===== src/rtl/i2s_stereo_rx.sv =====
`default_nettype none
// ============================================================================
// Module      : i2s_stereo_rx
// Description : I2S stereo receiver with mid-frame strobe and stall detection.
//               Define I2S_RX_ERRCNT_EN to enable the saturating error counter.
// Revision    : 1.0 - initial release
// ============================================================================
module i2s_stereo_rx #(
    parameter int WIDTH       = 16,
    parameter int SYNC_STAGES = 2
) (
    input  logic                    clk,
    input  logic                    reset,
    input  logic                    enable,
    input  logic                    bclk,
    input  logic                    lrclk,
    input  logic                    sdata,
    output logic signed [WIDTH-1:0] out_l,
    output logic signed [WIDTH-1:0] out_r,
    output logic                    out_valid,
    output logic                    out_valid_180,
    output logic                    frame_err,
    output logic [15:0]             err_count
);

    localparam logic [5:0]  c_width    = 6'(WIDTH);
    localparam logic [5:0]  c_width_m1 = 6'(WIDTH - 1);
    localparam logic [5:0]  c_bits_max = 6'd63;
    localparam logic [15:0] c_cnt_max  = 16'hFFFF;

    typedef enum logic [1:0] {
        S_IDLE  = 2'd0,
        S_LEFT  = 2'd1,
        S_RIGHT = 2'd2
    } state_t;

    // {bclk, lrclk, sdata} per stage; oldest stage in the top three bits
    logic [SYNC_STAGES*3-1:0] r_sync;

    generate
        if (SYNC_STAGES == 1) begin : g_sync_single
            always_ff @(posedge clk) begin
                if (reset) r_sync <= '0;
                else       r_sync <= {bclk, lrclk, sdata};
            end
        end else begin : g_sync_chain
            always_ff @(posedge clk) begin
                if (reset) r_sync <= '0;
                else       r_sync <= {r_sync[SYNC_STAGES*3-4:0], bclk, lrclk, sdata};
            end
        end
    endgenerate

    logic w_bclk_s, w_lrclk_s, w_sdata_s;
    assign {w_bclk_s, w_lrclk_s, w_sdata_s} = r_sync[SYNC_STAGES*3-1 -: 3];

    state_t           r_state;
    logic             r_bclk_prev;
    logic             r_lr_prev;
    logic [WIDTH-1:0] r_shift;
    logic [5:0]       r_bits;
    logic [WIDTH-1:0] r_left;
    logic             r_left_ok;
    logic [15:0]      r_cnt;
    logic [15:0]      r_period;
    logic             r_period_valid;
    logic             r_pair_seen;

    logic             w_rise;
    logic             w_chan_end;
    logic             w_chan_ok;
    logic [WIDTH-1:0] w_word;
    logic             w_stall;
    logic             w_emit;
    logic             w_short;
    logic             w_mid;
    logic [15:0]      w_cnt_inc;
    logic [15:0]      w_half;

    assign w_rise     = w_bclk_s & ~r_bclk_prev;
    assign w_chan_end = w_rise && (((r_state == S_LEFT)  &&  w_lrclk_s) ||
                                   ((r_state == S_RIGHT) && !w_lrclk_s));
    // The bit at an lrclk-change rise is the one-bit-delayed LSB of the word
    // that is ending; it closes that word and never enters the new channel.
    assign w_chan_ok  = (r_bits >= c_width_m1);
    assign w_word     = (r_bits < c_width) ? {r_shift[WIDTH-2:0], w_sdata_s} : r_shift;
    assign w_stall    = enable && (r_state != S_IDLE) && (r_cnt == c_cnt_max);
    assign w_emit     = enable && !w_stall && w_chan_end && (r_state == S_RIGHT) &&
                        w_chan_ok && r_left_ok;
    assign w_short    = enable && !w_stall && w_chan_end && !w_chan_ok;
    assign w_cnt_inc  = r_cnt + 16'd1;
    assign w_half     = r_period >> 1;
    assign w_mid      = enable && r_period_valid && (r_state != S_IDLE) &&
                        (w_half != 16'd0) && (w_cnt_inc == w_half) && !w_emit && !w_stall;

    always_ff @(posedge clk) begin
        if (reset) begin
            r_state        <= S_IDLE;
            r_bclk_prev    <= 1'b0;
            r_lr_prev      <= 1'b0;
            r_shift        <= '0;
            r_bits         <= '0;
            r_left         <= '0;
            r_left_ok      <= 1'b0;
            r_cnt          <= '0;
            r_period       <= '0;
            r_period_valid <= 1'b0;
            r_pair_seen    <= 1'b0;
            out_l          <= '0;
            out_r          <= '0;
            out_valid      <= 1'b0;
            out_valid_180  <= 1'b0;
            frame_err      <= 1'b0;
        end else begin
            r_bclk_prev   <= w_bclk_s;
            out_valid     <= w_emit;
            out_valid_180 <= w_mid;
            frame_err     <= w_short | w_stall;
            if (w_rise) r_lr_prev <= w_lrclk_s;

            if (!enable || w_stall) begin
                r_state        <= S_IDLE;
                r_cnt          <= '0;
                r_period_valid <= 1'b0;
                r_pair_seen    <= 1'b0;
                r_left_ok      <= 1'b0;
            end else begin
                if (r_state != S_IDLE) r_cnt <= w_cnt_inc;

                if (w_emit) begin
                    r_cnt       <= '0;
                    out_l       <= r_left;
                    out_r       <= w_word;
                    r_pair_seen <= 1'b1;
                    if (r_pair_seen) begin
                        r_period       <= w_cnt_inc;
                        r_period_valid <= 1'b1;
                    end
                end

                // A broken frame means the next pair is not a consecutive one
                if (w_short) begin
                    r_pair_seen    <= 1'b0;
                    r_period_valid <= 1'b0;
                end

                if (w_rise) begin
                    case (r_state)
                        S_IDLE: begin
                            if (r_lr_prev && !w_lrclk_s) begin
                                r_state   <= S_LEFT;
                                r_bits    <= '0;
                                r_shift   <= '0;
                                r_left_ok <= 1'b0;
                            end
                        end
                        S_LEFT: begin
                            if (w_lrclk_s) begin
                                r_state   <= S_RIGHT;
                                r_left    <= w_word;
                                r_left_ok <= w_chan_ok;
                                r_bits    <= '0;
                                r_shift   <= '0;
                            end else begin
                                if (r_bits < c_width) r_shift <= {r_shift[WIDTH-2:0], w_sdata_s};
                                if (r_bits != c_bits_max) r_bits <= r_bits + 6'd1;
                            end
                        end
                        S_RIGHT: begin
                            if (!w_lrclk_s) begin
                                r_state   <= S_LEFT;
                                r_left_ok <= 1'b0;
                                r_bits    <= '0;
                                r_shift   <= '0;
                            end else begin
                                if (r_bits < c_width) r_shift <= {r_shift[WIDTH-2:0], w_sdata_s};
                                if (r_bits != c_bits_max) r_bits <= r_bits + 6'd1;
                            end
                        end
                        default: r_state <= S_IDLE;
                    endcase
                end
            end
        end
    end

`ifdef I2S_RX_ERRCNT_EN
    logic [15:0] r_err_count;

    always_ff @(posedge clk) begin
        if (reset) begin
            r_err_count <= '0;
        end else if ((w_short || w_stall) && (r_err_count != 16'hFFFF)) begin
            r_err_count <= r_err_count + 16'd1;
        end
    end

    assign err_count = r_err_count;
`else
    assign err_count = 16'h0000;
`endif

endmodule
`default_nettype wire


===== config.mk =====
export PLATFORM = ihp-sg13g2
export DESIGN_NAME = i2s_stereo_rx
export DESIGN_NICKNAME = d
export VERILOG_FILES = /design/src/rtl/i2s_stereo_rx.sv
export SDC_FILE = /design/constraint.sdc
export NUM_CORES = 1
export LEC_CHECK = 0
export BUFFER_PORTS_ARGS = -buffer_cell sg13g2_buf_2
export CAP_MARGIN = 10
export CELL_PAD_IN_SITES_DETAIL_PLACEMENT = 2
export CELL_PAD_IN_SITES_GLOBAL_PLACEMENT = 2
export CORE_UTILIZATION = 43
export CTS_CLUSTER_SIZE = 8
export DETAILED_ROUTE_END_ITERATION = 10
export PLACE_DENSITY = 0.95
export SKIP_LAST_GASP = 1
export SLEW_MARGIN = 5
export SYNTH_ARGS = -nofsm -noshare
export SYNTH_HDL_FRONTEND = slang
export SYNTH_SLANG_ARGS = --single-unit

===== constraint.sdc =====
create_clock -name clk -period 3.05 [get_ports clk]
set_input_delay 0.4575 -clock clk [delete_from_list [all_inputs] [get_ports clk]]
set_output_delay 0.4575 -clock clk [all_outputs]
set_load 0.02 [all_outputs]

=== Yosys cells after proc, flatten, opt, wreduce, memory -nomap -nowiden ===
Index checks and enable logic that the tools add are counted.

* Bitwise logic cells: 4
* Equal/unequal tests: 8
* $mul: 0
* Add/subtract/negate cells: 2
* Mux-type cells: 18
* $lt $le $gt $ge: 2
* Shift operators: 0
* Reductions and logical operators: 39
* Div/mod/pow operators: 0

{| class="wikitable"
|+ Operators by type and width
! kind !! count
|-
| 2-to-1 mux 16 bit || 4
|-
| case mux 16 bit (3 select lines) || 1
|-
| 2-to-1 mux 6 bit || 4
|-
| logical AND 1 bit || 18
|-
| case mux 6 bit (3 select lines) || 1
|-
| adder 16 x 1 -> 16 bit, second input constant || 1
|-
| == test 16 x 15 -> 1 bit || 1
|-
| == test 16 bit, second input constant || 1
|-
| nonzero test 16 bit || 1
|-
| AND reduction 4 bit || 3
|-
| adder 6 x 1 -> 6 bit, second input constant || 1
|-
| >= comparator 6 x 4 -> 1 bit, second input constant || 1
|-
| < comparator 6 x 5 -> 1 bit, second input constant || 1
|-
| 2-to-1 mux 2 bit || 3
|-
| != test 2 bit, second input constant || 3
|-
| != test 6 bit, second input constant || 1
|-
| case mux 2 bit (3 select lines) || 1
|-
| OR reduction 3 bit || 2
|-
| zero test 1 bit || 5
|-
| AND reduction 5 bit || 1
|-
| AND reduction 2 bit || 2
|-
| 2-to-1 mux 1 bit || 3
|-
| case mux 1 bit (3 select lines) || 1
|-
| AND reduction 3 bit || 1
|-
| other kinds (10) || 12
|}

* Output and inout port bits: 51
* Memories: 0
* Input port bits: 6
* Memory bits (read-only): 0
* Logic and storage cells: 90
* Bits in registers: 118
* Bits in writable memories: 0
* Bits in latches: 0

=== Depth between registers and ports, before layout ===
Gate-level depths: netlist of the first run.

* Depth after elaboration: 12
* Gate-level depth with buffers: 12
* Gate-level depth less buffers: 6

=== Worst setup path after synthesis of the first run ===
Ideal clock, no wire load.

* Path kind: register to register
* Start point: register r_cnt[2]
* End point: register out_valid_180
* Setup slack: 1.429 ns
* Setup time: 0.136 ns
* Cell stages (with the launch flop): 11
* Data required time: 2.914 ns
* Clock period less this slack: 1.621 ns
* Arrival: 1.485 ns
* Path buffers: 4
* Cell sequence: dfrbpq_1 > buf_8 > and4_1 > buf_8 > and4_1 > buf_8 > a221oi_1 > buf_4 > or4_1 > or4_1 > nor4_2

* Cells in the longest elaborated chain, start to end: 11
* Elaborated cells on any way between the ends: 14
* Those cells by class: 1 x add/sub; 2 x eq/ne; 11 x reduce/logical

{| class="wikitable"
|+ Ends and longest elaborated chain
! item !! line !! source
|-
| start, declared || 64 || <nowiki>logic [15:0] r_cnt;</nowiki>
|-
| start signal, assigned || 128 || <nowiki>if (r_state != S_IDLE) r_cnt <= w_cnt_inc;</nowiki>
|-
| parallel branches: the longest is 10 deep, another holds adder 16 x 1 -> 16 bit || n/a ||
|-
| logical AND 1 bit (*) || 94 || <nowiki>(w_half != 16'd0) && (w_cnt_inc == w_half) && !w_emit && !w_stall;</nowiki>
|-
| end signal, assigned || 117 || <nowiki>out_valid_180 <= w_mid;</nowiki>
|-
| end, declared || 21 || <nowiki>output logic out_valid_180,</nowiki>
|}

Mark *: on every way between the ends.
A chain may end at the register's enable or synchronous reset.

=== Worst setup path after layout of the first run ===
* Start point: register r_cnt[1]
* End point: register out_l[6]

* Cells in the longest elaborated chain, start to end: 9
* Elaborated cells on any way between the ends: 11
* Those cells by class: 1 x eq/ne; 1 x bitwise; 9 x reduce/logical

{| class="wikitable"
|+ Ends and longest elaborated chain
! item !! line !! source
|-
| == test 16 bit (*) || 87 || <nowiki>assign w_stall = enable && (r_state != S_IDLE) && (r_cnt == c_cnt_max);</nowiki>
|-
| logical AND 1 bit (*) || 87 ||
|-
| zero test 1 bit || 88 || <nowiki>assign w_emit = enable && !w_stall && w_chan_end && (r_state == S_RIGHT) &&</nowiki>
|-
| logical AND 1 bit (4 in a row) || 88 ||
|-
| logical AND 1 bit || 89 || <nowiki>w_chan_ok && r_left_ok;</nowiki>
|-
| AND reduction 2 bit (no source line) (*) || n/a ||
|-
| end signal, assigned || 132 || <nowiki>out_l <= r_left;</nowiki>
|-
| end, declared || 18 || <nowiki>output logic signed [WIDTH-1:0] out_l,</nowiki>
|}

Mark *: on every way between the ends. The rest lies on a longest branch, timed or not.

==> flow_summary.toml, run 1 <==
[outcome]
status = "finished, violations left"
violations = "fanout limit"

[worst_hold_path]
min_path_type = "input port to flop"

[placement]
placed_area_mm2 = 0.0123
io_buffers = 40
dp.cells = 843
place_hpwl_um = 19500
gp_congestion = 0.496

[sta]
finalCriticalPeriod_ns = 2.15
timing.hold.ws_ns = 0.247
slew-limit-headroom_pct = 78.1
clock_skew_ns = 0.0139
hold_viol = 0
rsz0062_at_grt = "no"
tightest_slew_ns = 0.548
timing.final.crit_share_pct = 70.4
setup_violations = 0
drv_fanout = 1
max_clock_freq_mhz = 466
drv_slew = 0
fin_setup_tns_ns = 0

[floorplanning]
die_x_um = 197
fp.dieH_um = 197
start_util_pct = 44.0
num_rows = 42
die-area_mm2 = 0.0389
coreArea_mm2 = 0.0257
io_pins = 57
tap_cells = 0

[critical_path]
ff2ff_setup_slack_ns = 0.90
path_class = "flop to flop"
critPathLaunchType = "flop"
cp.arrival_ns = 2.38
cp-end-kind = "flop"
crit_path_max_fanout = 8
worst_ep_required_time_ns = 3.28

[cts]
numClockSinks = 117
cts_buffers = 49
hold_buffers = 0
clockBufferDepth = 3
cts_tree = "built"
cts_setup_buffers = 0
cts-resized-gates = 0
clkLatencyLatePin_ns = 0.38
cts.clk_slew.worst_paths_ns = 0.03
cts-root-buf = "buf_8"
htreeDepth = 5

[synthesis]
syn_area_mm2 = 0.0113
synth.avg_cell_area_um2 = 16.2
ys_ff_latch = 117
synth_ff_type = "dfrbpq_1"
syn_inst = 696
ys_warn_count = 1
yosysUniqueCellTypes = 33
seq_area_frac_synth_pct = 50.7

[global_route]
grt_max_degree = 17
grt_pass1_wl_um = 49700
use_metal4_pct = 0.741
grtUsageTotal_pct = 11.4
busiest_layer = "Metal2"
grt-ovfl-total = 0
grt_pass1_vias = 6166
antenna_found_initial = 0
globalRoutemetal3Util_pct = 14.7
grt_use_metal2_pct = 32.5

[drt]
wire_per_inst_um = 36.1
antenna_left = 0
drc_errors = 0
dr_total_vias = 5816
vias_per_cell = 6.44
wl_um = 32600
drtIter0Drc = 492
firstDrtPassIters = 5

[power_and_ir_drop]
powerDensity_mw_per_mm2 = 316
seq_power_share_pct = 47.5
swShare_pct = 16.8
power_leakage_nw = 804
p_comb_share_pct = 1.4
p_clk_share_pct = 51.1
vdd_drop_max_v = 0.00400
p_int_mw = 3.66
p_switching_uw = 736

[final_layout]
layout.nets = 900
mostFrequentLayoutCell = "nor2_1"
area_growth_syn_to_layout_pct = 22.8
fill_cells = 1565
antenna_cells = 0
finish.utilization_pct = 54.1
fin_area_mm2 = 0.0139
seq_area_mm2 = 0.00573
multi_input_area_mm2 = 0.00483
final_cell_mix = "122 x nor2_1, 117 x dfrbpq_1, 117 x tiehi"
layout-drive-gt1-share_pct = 10.2
fin_cells = 903

[flow_run]
max_cap_violations = 0
==> kinds of logic after synthesis <==
kind of cell | synth area share (%)
xor gates and xnor gates | 4.88
and+or+nand+nor | 26.4
DFF | 50.7
AOI/OAI and AO/OA | 5.65
other | 0.128
muxes | 5.78
buffers and inverters | 6.48
==> synth_stat cells, drive strengths merged, types with 11 or more instances <==
cell      n  area share [%]
nor3     58             4.7
buf      69             5.6
nand2    60             3.9
nand3    15             1.2
o21ai    18             1.4
mux2     36             5.8
dfrbpq  117              51
a21oi    39             3.2
nand2b   11            0.88
nor2b    13             1.0
xnor2    30             3.9
inv      19            0.91
and2     27             2.2
nor2    122             7.8
==> through the flow <==
stage | setup slack (ns) | power (mW)
floorplan | 1.43 | 2.14
global placement | 1.10 | 2.15
detailed placement | 0.953 | 2.15
CTS | 0.921 | 4.39
global route | 0.773 | 4.49
finish | 0.902 | 4.39
==> critical path: stages, from the launching register on <==
cell      delay, ns
dfrbpq_1       0.30
and4_1         0.31
and4_1         0.32
nand2_1        0.20
nand2b_1       0.27
buf_2          0.18
buf_1          0.18
nand2_1        0.12
a21oi_1        0.11
==> worst paths after layout <==
| kind | depth (start not counted) | start | to |
|---|---|---|---|
| setup / recovery | 8 | r_cnt[1]$_SDFFE_PP0P_ | out_l[6]$_SDFFE_PP0P_ |
| setup reg to reg | 8 | r_cnt[1]$_SDFFE_PP0P_ | out_l[6]$_SDFFE_PP0P_ |
| hold / removal | 2 | lrclk | r_sync[1]$_SDFF_PP0_ |
| hold reg to reg | 1 | r_sync[2]$_SDFF_PP0_ | r_sync[5]$_SDFF_PP0_ |
==> layout make-up <==
cell class,instances,share of cell area [%]
flip-flops and latches,117,41.3
tie cells,133,6.95
clock inverters,11,0.431
clock buffers,49,10.8
multi-input cells,489,34.8
inverters,19,0.745
repair buffers,85,4.98
==> power by group through the flow <==
stage / registers, mW / clock network, mW / logic [mW]
2_1_floorplan: 2.10 / 0 / 0.0441
3_3_place_gp: 2.10 / 0 / 0.0485
3_5_place_dp: 2.10 / 0 / 0.0500
4_1_cts: 2.08 / 2.25 / 0.0514
5_1_grt: 2.08 / 2.33 / 0.0687
6_report: 2.08 / 2.25 / 0.0612
==> routing by layer <==
layer / wire length [um] / part of all wire, %
Metal4: 1620 / 5.0
Metal2: 18900 / 58
Metal3: 12100 / 37
Metal5: 0 / 0
==> sequential cells by signal, summed over array words and instances (netlist names), 2 cells and up <==
name and count:
out_l 16, out_r 16, r_cnt 16, r_left 16, r_shift 16, r_period 15, r_bits 6, r_sync 6
r_state 2
Note: power is estimated with default switching activity, not from simulation.
==> run 2: changes to the inputs <==
- CORE_UTILIZATION: 43 -> 36
- PLACE_DENSITY: 0.95 -> 0.89
- clock period: 3.05 -> 1.9 ns (I/O delays scaled with it)
==> flow_summary.toml, run 2 (synthesis results as in run 1) <==
[sta]
layout_setup_ws_ns = 0.115
drv_fanout = 1
fin_setup_tns_ns = 0
timing.final.crit_share_pct = 93.9
hold_viol = 0
rsz0062_at_grt = "no"
tightest_slew_ns = 0.395
setup_violations = 0
max_clock_freq_mhz = 560
drv_slew = 0
slew-limit-headroom_pct = 84.2
clock_skew_ns = 0.00549
finalCriticalPeriod_ns = 1.79

[power_and_ir_drop]
vdd_drop_max_v = 0.00558
finalPower_mw = 6.98
power_leakage_nw = 1100
powerDensity_mw_per_mm2 = 497

[floorplanning]
start_util_pct = 36.8
io_pins = 57
die-area_mm2 = 0.0450
die_x_um = 212
tap_cells = 0
fp.dieH_um = 212
num_rows = 46
coreArea_mm2 = 0.0307

[drt]
wl_metal3_um = 11000
wl_metal2_um = 16200
drc_errors = 0
vias_per_cell = 5.81
wire_per_inst_um = 30.6
antenna_left = 0
wl_um = 28200
drtIter0Drc = 281
dr_wl_metal4_um = 925
dr_total_vias = 5347
firstDrtPassIters = 4

[placement]
dp.cells = 858
io_buffers = 40
pre_cts_ws_ns = 0.0146
place_hpwl_um = 18300
gp_congestion = 0.475

[critical_path]
worst_ep_required_time_ns = 2.12
cp.arrival_ns = 2.01
path_cells = "and4_1 -> and4_1 -> a221oi_1 -> buf_1 -> or4_1 -> or4_1 -> nor4_2"
r2r_end = "out_valid_180$_SDFF_PP0_"
worstRegToRegCells = 7
crit_path_top_delay_cell = "and4_1"
worst_path_largest_cell_delay_ns = 0.27
ff2ff_setup_slack_ns = 0.11
crit_family = "simple AND/OR/NAND/NOR gates"
worst-path-buf-inv = 1
cp-end-kind = "flop"
critPathLaunchType = "flop"
regToRegStartpoint = "r_cnt[8]$_SDFFE_PP0P_"
path_class = "flop to flop"
crit_path_max_fanout = 6

[cts]
clockBufferDepth = 3
numClockSinks = 117
clkLatencyLatePin_ns = 0.37
cts-root-buf = "buf_8"
cts-resized-gates = 0
htreeDepth = 5
cts.clk_slew.worst_paths_ns = 0.03
cts_tree = "built"
cts_buffers = 49

[worst_hold_path]
hold_end = "r_sync[0]$_SDFF_PP0_"
hold_path.startpoint = "sdata"
hold_depth = 2
min_path_type = "input port to flop"

[flow_run]
max_cap_violations = 0

[final_layout]
antenna_cells = 0
fill_cells = 2020
fin_cells = 921
finish.utilization_pct = 45.8
area_growth_syn_to_layout_pct = 24.3
final_cell_mix = "122 x nor2_1, 117 x dfrbpq_1, 117 x tiehi"
layout-drive-gt1-share_pct = 10.7
layout.nets = 918
mostFrequentLayoutCell = "nor2_1"

[global_route]
grtUsageTotal_pct = 8.57
grt-ovfl-total = 0
antenna_found_initial = 0
grt_max_degree = 17
grt_pass1_wl_um = 43500
grt_pass1_vias = 5845

[outcome]
violations = "fanout limit"
status = "finished, violations left"
-- run 2: worst max path at each step --
stage	from	endpoint	slack (ns)	cells past startpoint
after floorplan	r_cnt[2]$_SDFFE_PP0P_	out_valid_180$_SDFF_PP0_	0.28	10
final	r_cnt[8]$_SDFFE_PP0P_	out_valid_180$_SDFF_PP0_	0.11	7
after global routing	r_cnt[8]$_SDFFE_PP0P_	out_valid_180$_SDFF_PP0_	0.006	7
after global placement	enable	out_l[15]$_SDFFE_PP0P_	0.16	9
after CTS	r_cnt[8]$_SDFFE_PP0P_	out_valid_180$_SDFF_PP0_	0.11	7
after detailed placement	enable	out_r[4]$_SDFFE_PP0P_	0.01	9
-- run 2: repair_timing --
action | in CTS | in global routing
setup endpoints to repair | 3 | 1
hold buffers | 0 | 0
pin swaps | 1 | 1
setup buffers | 1 | 2
-- run 2: metrics by stage --
stage / instance area, um^2 / hold WS [ns]
floorplan: 12300 / 0.246
global placement: 12500 / 0.251
detailed placement: 12500 / 0.253
CTS: 14000 / 0.0603
global route: 14100 / 0.0485
finish: 14100 / 0.0706
-- run 2: final cells by class --
class / instances / area, um^2 / area share (%)
Multi-Input combinational cell: 489 / 4830 / 34.3
Tie cell: 133 / 965 / 6.87
Sequential cell: 117 / 5730 / 40.8
Clock buffer: 49 / 1500 / 10.7
Timing Repair Buffer: 103 / 864 / 6.15
Inverter: 19 / 103 / 0.736
Clock inverter: 11 / 59.9 / 0.426
-- run 2: per-layer routing --
metal	global-route usage [%]	share of wire, %	up-vias
Metal5	0	0	-
Metal1	-	-	2706
Metal3	11.9	39	115
Metal4	0.128	3.3	0
Metal2	23.6	58	2526
-- run 2: power breakdown --
| group | switching (mW) | internal [mW] |
|---|---|---|
| combinational | 0.0801 | 0.0162 |
| clock | 1.03 | 2.51 |
| sequential | 0.00233 | 3.34 |
| total | 1.11 | 5.87 |
==> run 3: changes to the inputs <==
- CORE_ASPECT_RATIO: default -> 0.7
==> flow_summary.toml, run 3 (synthesis results as in run 1) <==
[outcome]
status = "finished, violations left"
violations = "fanout limit"

[sta]
rsz0062_at_grt = "no"
fin_setup_tns_ns = 0
tightest_slew_ns = 0.390
slew-limit-headroom_pct = 84.5
timing.final.crit_share_pct = 95.0
setup_violations = 0
max_clock_freq_mhz = 554
finalCriticalPeriod_ns = 1.81
hold_viol = 0
timing.hold.ws_ns = 0.0652
drv_fanout = 1
drv_slew = 0
clock_skew_ns = 0.0102

[power_and_ir_drop]
p_clk_share_pct = 50.9
power_leakage_nw = 1080
powerDensity_mw_per_mm2 = 499
p_comb_share_pct = 1.4
p_int_mw = 5.87
finalPower_mw = 7.01
seq_power_share_pct = 47.8
p_switching_mw = 1.14
vdd_drop_max_v = 0.0147
swShare_pct = 16.3

[floorplanning]
coreArea_mm2 = 0.0303
num_rows = 38
io_pins = 57
fp.dieH_um = 183
tap_cells = 0
die_x_um = 247
start_util_pct = 37.3
die-area_mm2 = 0.0452

[drt]
wl_um = 30000
wire_per_inst_um = 32.6
antenna_left = 0
dr_total_vias = 5449
drtIter0Drc = 345
drc_errors = 0
firstDrtPassIters = 5
vias_per_cell = 5.93

[critical_path]
crit_path_max_fanout = 8
crit_path_top_delay_cell = "dfrbpq_1"
critPathLaunchType = "flop"
setup.worst_path.start = "r_cnt[1]$_SDFFE_PP0P_"
crit_family = "simple AND/OR/NAND/NOR gates"
r2r_end = "r_shift[2]$_SDFFE_PP0P_"
path_class = "flop to flop"
worst-path-buf-inv = 1
worst_ep_required_time_ns = 2.16
worstRegToRegCells = 7
path_cells = "and4_1 -> and4_1 -> a21o_1 -> or4_1 -> buf_1 -> mux2_1 -> and2_1"
ff2ff_setup_slack_ns = 0.09
worst_path_largest_cell_delay_ns = 0.27
regToRegStartpoint = "r_cnt[1]$_SDFFE_PP0P_"
cp-end-kind = "flop"
crit_top_cell = "and4_1"
cp.arrival_ns = 2.06

[final_layout]
layout.nets = 916
fill_cells = 1933
finish.utilization_pct = 46.3
area_growth_syn_to_layout_pct = 24.2
antenna_cells = 0
layout-drive-gt1-share_pct = 10.6
final_cell_mix = "122 x nor2_1, 117 x dfrbpq_1, 117 x tiehi"
multi_input_area_mm2 = 0.00483
seq_area_mm2 = 0.00573
fin_area_mm2 = 0.0140
mostFrequentLayoutCell = "nor2_1"

[worst_hold_path]
min_path_type = "input port to flop"
hold_depth = 2
hold_path.startpoint = "bclk"
hold_end = "r_sync[2]$_SDFF_PP0_"

[cts]
cts-root-buf = "buf_8"
htreeDepth = 5
clockBufferDepth = 3
numClockSinks = 117
hold_buffers = 0
cts_buffers = 49
cts_setup_buffers = 0
clkLatencyLatePin_ns = 0.38
cts_tree = "built"
cts.clk_slew.worst_paths_ns = 0.03

[global_route]
grtUsageTotal_pct = 8.99
antenna_found_initial = 0
grt_pass1_vias = 6053
grt_pass1_wl_um = 46300
grt_max_degree = 17
grt-ovfl-total = 0

[placement]
gp_congestion = 0.460
io_buffers = 40
place_hpwl_um = 19000
placed_area_mm2 = 0.0125

[flow_run]
max_cap_violations = 0
==> run 3: cell count changes in the layout (fill, tap and decap cells not counted) <==
cell / change
nor3_2: +1
buf_2: -3
nor3_1: -1
buf_1: +1
==> run 3: timing repair <==
| action | in CTS | in global routing |
|---|---|---|
| setup endpoints to repair | 0 | 1 |
| endpoints found under the hold margin | 0 | 0 |
| gates resized for setup | 0 | 1 |
==> run 3: power by group through the flow <==
stage | registers (mW) | logic (mW) | clock network (mW)
2_1_floorplan | 3.37 | 0.0708 | 0
3_3_place_gp | 3.37 | 0.0828 | 0
3_5_place_dp | 3.37 | 0.0839 | 0
4_1_cts | 3.35 | 0.0862 | 3.59
5_1_grt | 3.35 | 0.110 | 3.74
6_report | 3.35 | 0.0961 | 3.57
==> run 3: stage by stage <==
step	cells	setup WS, ns
floorplan	827	0.279
global placement	859	0.218
detailed placement	859	0.0874
CTS	919	0.0883
global route	919	0.00556
finish	919	0.0949
==> run 3: area by class of cell <==
| type | count | share of cell area, % |
|---|---|---|
| Clock inverter | 11 | 0.426 |
| Timing Repair Buffer | 101 | 6.01 |
| Inverter | 19 | 0.737 |
| Tie cell | 133 | 6.87 |
| Clock buffer | 49 | 10.7 |
| Sequential cell | 117 | 40.8 |
| Multi-Input combinational cell | 489 | 34.4 |
==> run 3: worst max path at each step <==
stage / to / slack (ns) / depth (start not counted)
global placement: out_l[10]$_SDFFE_PP0P_ / 0.22 / 10
global route: out_l[13]$_SDFFE_PP0P_ / 0.006 / 9
floorplan: out_valid_180$_SDFF_PP0_ / 0.28 / 10
finish: r_shift[2]$_SDFFE_PP0P_ / 0.09 / 7
detailed placement: out_l[11]$_SDFFE_PP0P_ / 0.09 / 10
CTS: r_period[15]$_SDFFE_PP0P_ / 0.09 / 7
==> run 3: routing by layer <==
layer	GRT usage, %	wire length [um]	vias up
Metal1	-	-	2698
Metal4	0.391	744	0
Metal3	13.6	12900	118
Metal2	23.2	16400	2633
Metal5	0	0	-
==> run 3: worst reg2reg max path, stage by stage, from the launching register on <==
cell      delay, ns
dfrbpq_1       0.27
and4_1         0.25
and4_1         0.27
a21o_1         0.19
or4_1          0.23
buf_1          0.20
mux2_1         0.20
and2_1         0.08
